==> src/rtl/hub75_bcm_scan.sv <==
// HUB75 scan driver: streams BCM bit planes out of a synchronous frame buffer and
// generates sclk/lat/oe/row address for a 1/SCAN_ROWS-scan panel with global brightness.
module hub75_bcm_scan #(
   parameter int COLS       = 64,
   parameter int SCAN_ROWS  = 16,
   parameter int COLOR_BITS = 4,
   parameter int BASE       = 8
) (
   input  logic                                       clk,
   input  logic                                       rst_n,
   input  logic                                       enable,
   input  logic [7:0]                                 brightness,
   output logic [$clog2(SCAN_ROWS)+$clog2(COLS)-1:0]  rd_addr,
   input  logic [3*COLOR_BITS-1:0]                    rd_data_top,
   input  logic [3*COLOR_BITS-1:0]                    rd_data_bot,
   output logic                                       r0,
   output logic                                       g0,
   output logic                                       b0,
   output logic                                       r1,
   output logic                                       g1,
   output logic                                       b1,
   output logic                                       sclk,
   output logic                                       lat,
   output logic                                       oe,
   output logic [$clog2(SCAN_ROWS)-1:0]               row_addr,
   output logic                                       frame_start
);

   localparam int ROW_BITS = $clog2(SCAN_ROWS);
   localparam int COL_BITS = $clog2(COLS);
   localparam int CNT_W    = COL_BITS + 1;
   localparam int PL_W     = (COLOR_BITS > 1) ? $clog2(COLOR_BITS) : 1;
   localparam int BB_W     = 8 + $clog2(BASE + 1);
   localparam int ON_W     = BB_W + COLOR_BITS - 1;
   localparam int D_W      = $clog2((BASE << (COLOR_BITS - 1)) + 1);

   typedef enum logic [2:0] {
      S_IDLE,
      S_PREFETCH,
      S_SHIFT,
      S_LATCH,
      S_DISPLAY
   } state_t;

   state_t                       r_state;
   logic [ROW_BITS-1:0]          r_row;
   logic [PL_W-1:0]              r_plane;
   logic [CNT_W-1:0]             r_cnt;
   logic [D_W-1:0]               r_dcnt;
   logic [BB_W-1:0]              r_bb;
   logic                         r_shift_en;
   logic                         r_sclk;
   logic                         r_lat;
   logic                         r_oe;
   logic                         r_frame_start;
   logic [ROW_BITS-1:0]          r_row_addr;
   logic [ROW_BITS+COL_BITS-1:0] r_rd_addr;

   logic [COL_BITS-1:0]          w_pix;
   logic                         w_last_pix;
   logic                         w_last_cnt;
   logic                         w_last_plane;
   logic                         w_last_row;
   logic                         w_disp_done;
   logic [D_W-1:0]               w_len;
   logic [D_W-1:0]               w_on;
   logic [D_W-1:0]               w_dnext;
   logic [ON_W-1:0]              w_on_full;
   logic [COLOR_BITS-1:0]        w_rt, w_gt, w_bt, w_rb, w_gb, w_bb;

   // r_cnt counts half-pixels: bit 0 is the sclk phase, the upper bits the pixel index
   assign w_pix        = r_cnt[CNT_W-1:1];
   assign w_last_pix   = (w_pix == COL_BITS'(COLS - 1));
   assign w_last_cnt   = (r_cnt == CNT_W'(2 * COLS - 1));
   assign w_last_plane = (r_plane == PL_W'(COLOR_BITS - 1));
   assign w_last_row   = (r_row == ROW_BITS'(SCAN_ROWS - 1));

   // brightness*BASE is captured once per frame; each plane only shifts it, so nothing
   // is truncated before the final >>8
   assign w_len       = D_W'(BASE) << r_plane;
   assign w_on_full   = ON_W'(r_bb) << r_plane;
   assign w_on        = D_W'(w_on_full >> 8);
   assign w_dnext     = r_dcnt + D_W'(1);
   assign w_disp_done = (w_dnext == w_len);

   assign w_rt = rd_data_top[2*COLOR_BITS +: COLOR_BITS];
   assign w_gt = rd_data_top[COLOR_BITS +: COLOR_BITS];
   assign w_bt = rd_data_top[0 +: COLOR_BITS];
   assign w_rb = rd_data_bot[2*COLOR_BITS +: COLOR_BITS];
   assign w_gb = rd_data_bot[COLOR_BITS +: COLOR_BITS];
   assign w_bb = rd_data_bot[0 +: COLOR_BITS];

   // Frame-buffer read data arrives exactly when it must be on the lines, so the data
   // outputs are the selected plane bit gated by a registered shift-window flag.
   assign r0 = r_shift_en & w_rt[r_plane];
   assign g0 = r_shift_en & w_gt[r_plane];
   assign b0 = r_shift_en & w_bt[r_plane];
   assign r1 = r_shift_en & w_rb[r_plane];
   assign g1 = r_shift_en & w_gb[r_plane];
   assign b1 = r_shift_en & w_bb[r_plane];

   assign sclk        = r_sclk;
   assign lat         = r_lat;
   assign oe          = r_oe;
   assign row_addr    = r_row_addr;
   assign rd_addr     = r_rd_addr;
   assign frame_start = r_frame_start;

   always_ff @(posedge clk or negedge rst_n) begin
      if (!rst_n) begin
         r_state       <= S_IDLE;
         r_row         <= '0;
         r_plane       <= '0;
         r_cnt         <= '0;
         r_dcnt        <= '0;
         r_bb          <= '0;
         r_shift_en    <= 1'b0;
         r_sclk        <= 1'b0;
         r_lat         <= 1'b0;
         r_oe          <= 1'b1;
         r_frame_start <= 1'b0;
         r_row_addr    <= '0;
         r_rd_addr     <= '0;
      end else begin
         r_frame_start <= 1'b0;
         r_lat         <= 1'b0;
         case (r_state)
            S_IDLE: begin
               if (enable) begin
                  r_state       <= S_PREFETCH;
                  r_row         <= '0;
                  r_plane       <= '0;
                  r_frame_start <= 1'b1;
                  r_bb          <= BB_W'(brightness) * BB_W'(BASE);
                  r_rd_addr     <= '0;
               end
            end

            S_PREFETCH: begin
               r_state    <= S_SHIFT;
               r_cnt      <= '0;
               r_shift_en <= 1'b1;
            end

            // the address runs one pixel ahead, advancing as each sclk high phase starts
            S_SHIFT: begin
               r_cnt <= r_cnt + CNT_W'(1);
               if (!r_cnt[0]) begin
                  r_sclk <= 1'b1;
                  if (!w_last_pix) begin
                     r_rd_addr <= {r_row, w_pix + COL_BITS'(1)};
                  end
               end else begin
                  r_sclk <= 1'b0;
                  if (w_last_cnt) begin
                     r_state    <= S_LATCH;
                     r_lat      <= 1'b1;
                     r_shift_en <= 1'b0;
                     r_row_addr <= r_row;
                  end
               end
            end

            S_LATCH: begin
               r_state <= S_DISPLAY;
               r_dcnt  <= '0;
               r_oe    <= (w_on == '0);
            end

            S_DISPLAY: begin
               r_dcnt <= w_dnext;
               r_oe   <= (w_dnext >= w_on);
               if (w_disp_done) begin
                  r_oe <= 1'b1;
                  if (!w_last_plane) begin
                     r_plane   <= r_plane + PL_W'(1);
                     r_state   <= S_PREFETCH;
                     r_rd_addr <= {r_row, COL_BITS'(0)};
                  end else begin
                     r_plane <= '0;
                     if (!w_last_row) begin
                        r_row     <= r_row + ROW_BITS'(1);
                        r_state   <= S_PREFETCH;
                        r_rd_addr <= {r_row + ROW_BITS'(1), COL_BITS'(0)};
                     end else if (enable) begin
                        r_row         <= '0;
                        r_state       <= S_PREFETCH;
                        r_frame_start <= 1'b1;
                        r_bb          <= BB_W'(brightness) * BB_W'(BASE);
                        r_rd_addr     <= '0;
                     end else begin
                        r_row      <= '0;
                        r_state    <= S_IDLE;
                        r_row_addr <= '0;
                        r_rd_addr  <= '0;
                     end
                  end
               end
            end

            default: r_state <= S_IDLE;
         endcase
      end
   end

endmodule

==> config.mk <==
export PLATFORM = ihp-sg13g2
export DESIGN_NAME = hub75_bcm_scan
export DESIGN_NICKNAME = d
export VERILOG_FILES = /design/src/rtl/hub75_bcm_scan.sv
export SDC_FILE = /design/constraint.sdc
export NUM_CORES = 1
export LEC_CHECK = 0
export ABC_AREA = 0
export CAP_MARGIN = 20
export CORE_MARGIN = 24
export CORE_UTILIZATION = 58
export CTS_BUF_LIST = sg13g2_buf_8 sg13g2_buf_16
export DETAILED_ROUTE_END_ITERATION = 8
export DONT_BUFFER_PORTS = 1
export MAX_ROUTING_LAYER = Metal4
export PLACE_DENSITY = 0.76
export SYNTH_ARGS = -nofsm -noshare
export SYNTH_HDL_FRONTEND = slang
export SYNTH_SLANG_ARGS = --single-unit
==> constraint.sdc <==
create_clock -name clk -period 1.6 [get_ports clk]
set_input_delay 0.08 -clock clk [delete_from_list [all_inputs] [get_ports clk]]
set_output_delay 0.08 -clock clk [all_outputs]
set_load 0.01 [all_outputs]
## Word level (Yosys, flattened, before mapping)

Index checks and enable logic that the tools add are counted.

| operators by class | value |
|---|---|
| magnitude comparators | 2 |
| $add $sub $neg | 5 |
| reductions and logical operators | 14 |
| shift operators | 2 |
| multiplexer cells | 64 |
| equality and inequality tests | 18 |
| bitwise logic cells | 6 |

Operators by type and width:

| cell | number |
|---|---|
| 2-to-1 mux 10 bit | 6 |
| 2-to-1 mux 12 bit | 4 |
| 2-to-1 mux 4 bit | 10 |
| one-hot mux 10 bit (3 select lines) | 1 |
| one-hot mux 7 bit (2 select lines) | 2 |
| one-hot mux 12 bit (2 select lines) | 1 |
| 2-to-1 mux 1 bit | 20 |
| != test 2 bit (second input constant) | 9 |
| one-hot mux 4 bit (2 select lines) | 2 |
| one-hot mux 3 bit (5 select lines) | 1 |
| left shift 12 x 2 -> 15 bit | 1 |
| adder 7 x 1 -> 7 bit (second input constant) | 2 |
| binary-select mux 1 bit (select 2 bit) | 6 |
| 2-to-1 mux 3 bit | 4 |
| AND reduction 4 bit | 3 |
| nonzero test 2 bit | 4 |
| equality test 7 bit | 1 |
| equality test 7 bit (second input constant) | 1 |
| >= comparator 7 bit | 1 |
| zero test 7 bit | 1 |
| AND reduction 7 bit | 1 |
| left shift 4 x 2 -> 7 bit (first input constant) | 1 |
| adder 6 x 1 -> 6 bit (second input constant) | 1 |
| bitwise AND 1 bit | 6 |
| 16 further kinds | 22 |

| word-level totals | value |
|---|---|
| register bits after elaboration | 54 |
| input bits | 35 |
| word-level logic and storage cells | 124 |
| output and inout port bits | 24 |

## Logic depth before layout (Yosys ltp)

Gate-level depths: netlist of run 1.

| logic depth | value |
|---|---|
| depth after elaboration | 5 |
| depth in mapped cells | 9 |
| mapped depth without buffers | 6 |

## Worst setup path after synthesis of run 1

Ideal clock, no wire load.

| timing | value |
|---|---|
| kind | reg2reg |
| from | register r_dcnt[0] |
| to | register r_bb[7] |
| setup time | 118 ps |
| data required time | 1,482 ps |
| arrival time | 1,277 ps |
| period minus slack after synthesis | 1,395 ps |
| stages on the path, launching flop included | 10 |
| path slack | 205 ps |
| path buffers | 3 |
| path through | dfrbpq_1 -> buf_16 -> and3_2 -> buf_8 -> nand4_1 -> and3_1 -> a221oi_1 -> buf_4 -> a21oi_2 -> mux2_1 |

| between the ends | value |
|---|---|
| longest elaborated chain between the ends | 4 |

Ends and longest elaborated chain:

| element | line | RTL |
|---|---|---|
| from (decl) | 49 | `logic [D_W-1:0] r_dcnt;` |
| from (signal assigned) | 171 | `r_dcnt <= w_dnext;` |
| adder 7 x 1 -> 7 bit | 83 | `assign w_dnext = r_dcnt + D_W'(1);` |
| equality test 7 bit | 84 | `assign w_disp_done = (w_dnext == w_len);` |
| != test 2 bit (no line) | -- |  |
| AND reduction 4 bit (no line) | -- |  |
| to (signal assigned) | 134 | `r_bb <= BB_W'(brightness) * BB_W'(BASE);` |
| to (signal assigned) | 189 | `r_bb <= BB_W'(brightness) * BB_W'(BASE);` |
| to (decl) | 50 | `logic [BB_W-1:0] r_bb;` |

No other way between the ends.
A chain may end at the register's enable or synchronous reset.

## Final worst setup path of run 1

| timing | value |
|---|---|
| from | register r_plane[1] |
| to | register r_oe, in the netlist oe |

| between the ends | value |
|---|---|
| longest elaborated chain between the ends | 4 |
| elaborated cells between the ends (all ways) | 7 |
| those cells by class | order compare: 1; eq/ne: 1; shift: 2; mux: 2; reduce/logical: 1 |

Ends and longest elaborated chain:

| element | line | RTL |
|---|---|---|
| from (decl) | 47 | `logic [PL_W-1:0] r_plane;` |
| from (signal assigned) | 176 | `r_plane <= r_plane + PL_W'(1);` |
| left shift 12 x 2 -> 15 bit or left shift 4 x 2 -> 7 bit (tied branches) | 81, 80 |  |
| >= comparator 7 bit or equality test 7 bit (tied branches) | 172, 84 |  |
| 2-to-1 mux 1 bit | 173 | `if (w_disp_done) begin` |
| one-hot mux 1 bit (2 select lines) * | 127 | `case (r_state)` |
| to (signal assigned) | 167 | `r_oe <= (w_on == '0);` |
| to (signal assigned) | 172 | `r_oe <= (w_dnext >= w_on);` |
| to (decl) | 54 | `logic r_oe;` |

Mark *: on every way between the ends. The rest lies on a longest branch, timed or not.

==> impl_metrics.yaml, run 1 <==
status:
  run_status: "completed"
grt:
  track_usage_pct: 9.47
  grt_pass1_wl_mm: 17.7
  metal3_usage_pct: 11.3
  metal2_usage_pct: 16.6
  grt_start_max_net_pins: 49
  antenna_found_initial: 0
  grt.busiest_layer: "Metal2"
  metal4_usage_pct: 0
  grt_pass1_vias: 2696
  grt_remaining_overflow: 0
route:
  detail-route-antenna-nets: 0
  via_count: 2751
  wl_per_cell_microns: 28.6
  drc_errors: 0
  drt_first_iter_violations: 279
  wirelength_mm: 11.3
  drtPass1Iterations: 4
  viasPerCell: 6.96
floorplanning:
  core_area_sq_um: 10000
  die_h_microns: 151
  dieArea_sq_um: 22700
  tapCellCount: 0
  design.portCount: 59
  core.rowCount: 26
  initial_core_util_pct: 60.8
  die_w_microns: 151
final_layout:
  multi_input_area_sq_um: 3200
  fin_nets: 432
  utilization_pct: 61.7
  regArea_sq_um: 2350
  final_cells: 395
  fin_area_sq_um: 6200
  num-fill-cells: 503
  synthToLayoutAreaGrowth_pct: 1.51
  antenna_cells: 0
  drive_gt1_share_pct: 7.09
setup_path:
  slowest_delay_ns: 0.23
  crit_path_cell_trace: "buf_1, buf_2, mux2_1, a22oi_1, buf_1, nor3_1, a21o_1, a221oi_1, o21ai_1"
  crit_top_cell: "buf_1"
  required_ns: 1.64
  cp_max_fo: 8
  cp.arrival_ns: 1.56
  crit_type: "reg -> reg"
  crit_buf_inv: 3
  rrSetupSlack_ns: 0.08
  end_kind: "register"
  startpoint_type: "register"
  slowest_stage: "dfrbpq_2"
  rr_worst_depth: 9
  worstReg2RegEnd: "oe$_DFFE_PN1P_"
  path_delay_family: "compound AO/OA/AOI/OAI gates"
  reg2reg_from: "r_plane[1]$_DFFE_PN0P_"
synthesis:
  syn_nets: 420
  yosysSeqAreaShare_pct: 38.5
  syn_inst: 385
  yosys.cell_types.count: 39
  syn_avg_cell_area_sq_um: 15.9
  synth_seq_cells: 48
  synth_area_sq_um: 6110
  ys.flop_type: "dfrbpq_1"
  yosysWarnings: 1
timing:
  worst_clock_skew_ns: 0.00206
  relSlewSlack_pct: 85.3
  fin_ws_ns: 0.0836
  min_period_ns: 1.52
  drv_fanout: 0
  setup_viol: 0
  finalHoldViolCount: 0
  worst_slew_pin_slew_ns: 0.367
  timing.final.crit_share_pct: 94.8
  rsz0062_at_grt: "no"
  tns_ns: 0
  fin_worst_hold_slack_ns: 0.00915
  final-max-slew-violation-count: 0
  fmax_ghz: 0.659
pwr:
  p_comb_share_pct: 36.0
  p_switching_mw: 1.45
  power_frac_seq_pct: 49.7
  ir_drop_v: 0.00826
  p_sw_share_pct: 30.1
  p_total_mw: 4.82
  power.density_nw_per_um2: 777
  clockPowerShare_pct: 14.3
  leakage_nw: 276
  internal_power_mw: 3.37
clock_network:
  cts_tree: "built"
  clk_pin_slew_ns: 0.03
  clk-insertion-delay-late_ns: 0.17
  cts_buffer_depth: 2
  cts_sinks: 48
  numCtsBuffers: 9
  cts_max_level: 3
  root_buffer: "buf_8"
placed_design:
  pre_cts_ws_ns: 0.0452
  gp_congestion: 0.735
  place_area_sq_um: 5870
  portBuffers: 0
  dp.cells: 376
  dp_hpwl_mm: 8.77
job:
  cap_violations: 0
worst_hold_path:
  worstHoldPathType: "in -> async"
layout make-up:
type	count	share of cell area, %
Clock buffer	9	3.42
Inverter	12	1.08
Multi-Input combinational cell	281	51.5
Sequential cell	48	37.9
Timing Repair Buffer	45	6.03
cell usage in the layout, fill, tap and decap left out, types with 9 or more instances in the layout:
| cell | count |
|---|---|
| dfrbpq_1 | 47 |
| buf_1 | 35 |
| o21ai_1 | 30 |
| nand2_1 | 29 |
| and2_1 | 28 |
| nand3_1 | 25 |
| mux2_1 | 22 |
| a21oi_1 | 21 |
| a21o_1 | 15 |
| nor2_1 | 13 |
| a221oi_1 | 13 |
| inv_1 | 11 |
| buf_8 | 10 |
| nor2b_1 | 9 |
| nand4_1 | 9 |
| and3_1 | 9 |
| nand2b_1 | 9 |
| a22oi_1 | 9 |
synth_stat cells (2+ instances only):
cell / count / area share (%)
buf_4: 6 / 1.4
nand2_1: 29 / 3.4
buf_1: 21 / 2.5
buf_2: 11 / 1.6
and4_1: 4 / 0.95
and2_1: 28 / 4.2
and3_1: 9 / 1.9
nand2b_1: 9 / 1.3
dfrbpq_1: 48 / 38
o21ai_1: 30 / 4.5
mux2_1: 22 / 6.5
a21oi_1: 21 / 3.1
nor2_1: 13 / 1.5
nor2b_1: 9 / 1.3
a21o_1: 15 / 3.1
mux4_1: 7 / 4.4
or3_1: 3 / 0.62
or2_1: 3 / 0.45
nor2_2: 2 / 0.36
nand3_1: 25 / 3.7
xnor2_1: 2 / 0.48
a221oi_1: 13 / 3.1
nand4_1: 9 / 1.6
nor3_1: 5 / 0.74
a22oi_1: 9 / 1.6
xor2_1: 5 / 1.2
buf_8: 5 / 1.9
inv_1: 11 / 0.98
worst max path at each step:
| stage | start | end | slack (ns) | cells after the start |
|---|---|---|---|---|
| after CTS | r_plane[1]$_DFFE_PN0P_ | oe$_DFFE_PN1P_ | 0.03 | 8 |
| after global placement | r_plane[1]$_DFFE_PN0P_ | oe$_DFFE_PN1P_ | 0.05 | 8 |
| after global routing | r_plane[1]$_DFFE_PN0P_ | oe$_DFFE_PN1P_ | 0.009 | 9 |
| after detailed placement | r_plane[0]$_DFFE_PN0P_ | r_row[2]$_DFFE_PN0P_ | 0.05 | 8 |
| final | r_plane[1]$_DFFE_PN0P_ | oe$_DFFE_PN1P_ | 0.08 | 9 |
| after floorplan | r_dcnt[0]$_DFFE_PN0P_ | r_bb[7]$_DFFE_PN0P_ | 0.20 | 9 |
sequential cells by signal, summed over array words and instances (netlist names), 2 cells and up:
| signal | count |
|---|---|
| r_bb | 6 |
| r_cnt | 7 |
| r_dcnt | 7 |
| r_plane | 2 |
| r_row | 4 |
| r_state | 3 |
| rd_addr | 10 |
| row_addr | 4 |
kinds of logic after synthesis:
family / after synthesis / synth area share, %
compound gates: 89 / 15.6
xor+xnor: 7 / 1.66
buf+inv: 56 / 9.32
flops: 48 / 38.5
mux: 30 / 11.2
simple gates: 155 / 23.7
power groups by stage:
| stage | clock, mW | sequential [mW] | combinational, mW |
|---|---|---|---|
| floorplan | 0 | 2.26 | 1.55 |
| global placement | 0 | 2.41 | 1.61 |
| detailed placement | 0 | 2.42 | 1.66 |
| CTS | 0.703 | 2.41 | 1.67 |
| global route | 0.748 | 2.45 | 1.90 |
| finish | 0.687 | 2.40 | 1.74 |
routing by layer:
metal,wire (microns),share of wire [%]
Metal5,0,0
Metal4,283,2.5
Metal3,5330,47
Metal2,5690,50
what timing repair did:
item,in CTS,in global routing
resized for setup,0,5
setup buffers,0,8
endpoints found under the hold margin,0,1
endpoints found under the setup margin,0,27
hold buffers,0,2
(Power assumes the default switching activity.)
==> inputs of run 2 (changes only) <==
ABC_AREA = 1   (was 0)
==> run 2 against run 1 <==
  * Cell area is 7.3% lower
  * Sequential power is 10% lower
  * First-iteration DRC count is 37% lower
  * Hold slack worse by 0.0029 ns
==> impl_metrics.yaml, run 2 <==
status:
  run_status: "completed"
timing:
  finalHoldViolCount: 0
  fin_worst_hold_slack_ns: 0.00629
  drv_fanout: 0
  final-max-slew-violation-count: 0
  rsz0062_at_grt: "yes"
  fmax_ghz: 0.640
  relSlewSlack_pct: 90.5
  setup_viol: 0
  worst_slew_pin_slew_ns: 0.237
  worst_clock_skew_ns: 0.00572
  timing.final.crit_share_pct: 97.7
  tns_ns: 0
  min_period_ns: 1.56
setup_path:
  worstReg2RegEnd: "r_bb[6]$_DFFE_PN0P_"
  critPathLaunch: "r_dcnt[0]$_DFFE_PN0P_"
  end_kind: "register"
  reg2reg_from: "r_dcnt[0]$_DFFE_PN0P_"
  startpoint_type: "register"
  rr_worst_depth: 14
  cp_max_fo: 6
  required_ns: 1.65
  rrSetupSlack_ns: 0.04
  crit_type: "reg -> reg"
  cp.arrival_ns: 1.61
route:
  route.metal4.wl_microns: 386
  drtPass1Iterations: 4
  drc_errors: 0
  top_layer_used: "Metal4"
  wl_metal2_mm: 4.98
  wl_per_cell_microns: 23.3
  viasPerCell: 6.13
  dr_wl_metal3_mm: 4.52
  wirelength_mm: 9.89
  drt_first_iter_violations: 175
  detail-route-antenna-nets: 0
  via_count: 2599
floorplanning:
  die_h_microns: 141
  dieArea_sq_um: 20000
  core_area_sq_um: 8450
  tapCellCount: 0
  initial_core_util_pct: 59.8
  design.portCount: 59
  core.rowCount: 24
  die_w_microns: 141
clock_network:
  numCtsBuffers: 9
  clk_pin_slew_ns: 0.03
  cts_max_level: 3
  cts_sinks: 48
  clk-insertion-delay-late_ns: 0.18
  cts_tree: "built"
  root_buffer: "buf_8"
  cts_buffer_depth: 2
synthesis:
  synth_area_leaders: "dfrbpq_1 47%, nand2_1 13%, o21ai_1 7.5%"
  syn_nets: 401
  synth_seq_cells: 48
  yosysWarnings: 1
  yosysSeqAreaShare_pct: 46.5
  ys.flop_type: "dfrbpq_1"
  synth_area_sq_um: 5050
  synth_common_cells: "88 x nand2_1, 48 x dfrbpq_1, 43 x inv_1"
  syn_inst: 366
  yosys.cell_types.count: 29
  netlist.area_leader.share_pct: 46.5
  synth.most_common_cell: "nand2_1"
  yosysTopAreaCell: "dfrbpq_1"
  syn_avg_cell_area_sq_um: 13.8
pwr:
  p_switching_mw: 1.36
  power_frac_seq_pct: 48.9
  power.density_nw_per_um2: 767
  p_total_mw: 4.41
  ir_drop_v: 0.0122
  leakage_nw: 202
  internal_power_mw: 3.05
  p_comb_share_pct: 35.1
  p_sw_share_pct: 30.8
  clockPowerShare_pct: 15.9
final_layout:
  drive_gt1_share_pct: 12.5
  synthToLayoutAreaGrowth_pct: 13.8
  largest_reg_flops: 10
  layout_common_cells: "82 x nand2_1, 44 x dfrbpq_1, 43 x inv_1"
  fin_area_sq_um: 5750
  layout_commonest_cell: "nand2_1"
  fin_nets: 461
  antenna_cells: 0
grt:
  track_usage_pct: 9.49
  grt_pass1_vias: 2469
  grt_pass1_wl_mm: 15.2
  antenna_found_initial: 0
  grt_remaining_overflow: 0
  grt_start_max_net_pins: 49
worst_hold_path:
  worstHoldPathType: "in -> async"
placed_design:
  dp_hpwl_mm: 7.39
  portBuffers: 0
  gp_congestion: 0.797
  place_area_sq_um: 5180
job:
  cap_violations: 0
[run 2: changes by cell type after synthesis, moves of 13 or more]
cell,previous run,this run
nand2_1,29,88
a21o_1,15,2
buf_1,21,1
and2_1,28,1
mux2_1,22,1
inv_1,11,43
nor2_1,13,26
[run 2: per-stage QoR]
step / worst slack [ns] / cells / util (%)
2_1_floorplan: 0.171 / 366 / -
3_5_place_dp: 0.0188 / 387 / 61.3
6_report: 0.0372 / 424 / 68.0
3_3_place_gp: 0.0920 / 387 / 61.3
5_1_grt: -0.0599 / 424 / 68.0
4_1_cts: 0.00230 / 402 / 64.9
[run 2: cells by family after synthesis]
| kind of cell | count (synthesis) | synth area share, % |
|---|---|---|
| buffers and inverters | 50 | 6.50 |
| multiplexers | 1 | 0.359 |
| AO/OA/AOI/OAI | 78 | 14.9 |
| AND/OR/NAND/NOR | 183 | 30.0 |
| XOR/XNOR | 6 | 1.72 |
| flip-flops | 48 | 46.5 |
[run 2: worst max path at each step]
stage | to | depth (start not counted)
2_1_floorplan | r_bb[10]$_DFFE_PN0P_ | 13
3_3_place_gp | row_addr[2]$_DFFE_PN0P_ | 13
3_5_place_dp | row_addr[1]$_DFFE_PN0P_ | 13
4_1_cts | row_addr[1]$_DFFE_PN0P_ | 13
5_1_grt | r_bb[10]$_DFFE_PN0P_ | 14
6_report | r_bb[6]$_DFFE_PN0P_ | 14
[run 2: cell type report]
cell class	instances	area, sq um
clock buffers	9	212
inverters	44	241
flip-flops and latches	48	2360
multi-input cells	268	2400
repair buffers	55	533
fillers	410	2700
[run 2: layer usage]
| layer | track usage [%] | vias to the layer above |
|---|---|---|
| Metal4 | 0 | 0 |
| Metal2 | 17.0 | 1169 |
| Metal5 | - | - |
| Metal1 | - | 1360 |
| Metal3 | 11.0 | 70 |
[run 2: what timing repair did]
| action | 4_1_cts | 5_1_grt |
|---|---|---|
| hold endpoints to repair | 5 | 4 |
| hold buffers | 5 | 3 |
| resized for setup | 0 | 17 |
| endpoints found under the setup margin | 1 | 26 |
| setup buffers | 1 | 19 |
| cloned | 0 | 0 |
| pin swaps | 1 | 10 |
[run 2: worst max-delay path: stages (launching register included)]
cell and delay (ns):
dfrbpq_2 0.19, nand3_1 0.14, nor2_2 0.13, buf_2 0.10, nand4_1 0.15, buf_1 0.11, nand3_1 0.04, nand2_1 0.07
nor2_2 0.07, nor2_2 0.06, nor3_2 0.11, buf_8 0.11, buf_2 0.08, nand2_2 0.04, o21ai_1 0.03
[run 2: power groups by stage]
stage / sequential [mW] / clock (mW) / combinational [mW]
3_5_place_dp: 2.17 / 0 / 1.37
4_1_cts: 2.16 / 0.721 / 1.39
6_report: 2.16 / 0.702 / 1.55
3_3_place_gp: 2.17 / 0 / 1.34
2_1_floorplan: 2.14 / 0 / 1.08
5_1_grt: 2.18 / 0.768 / 1.73
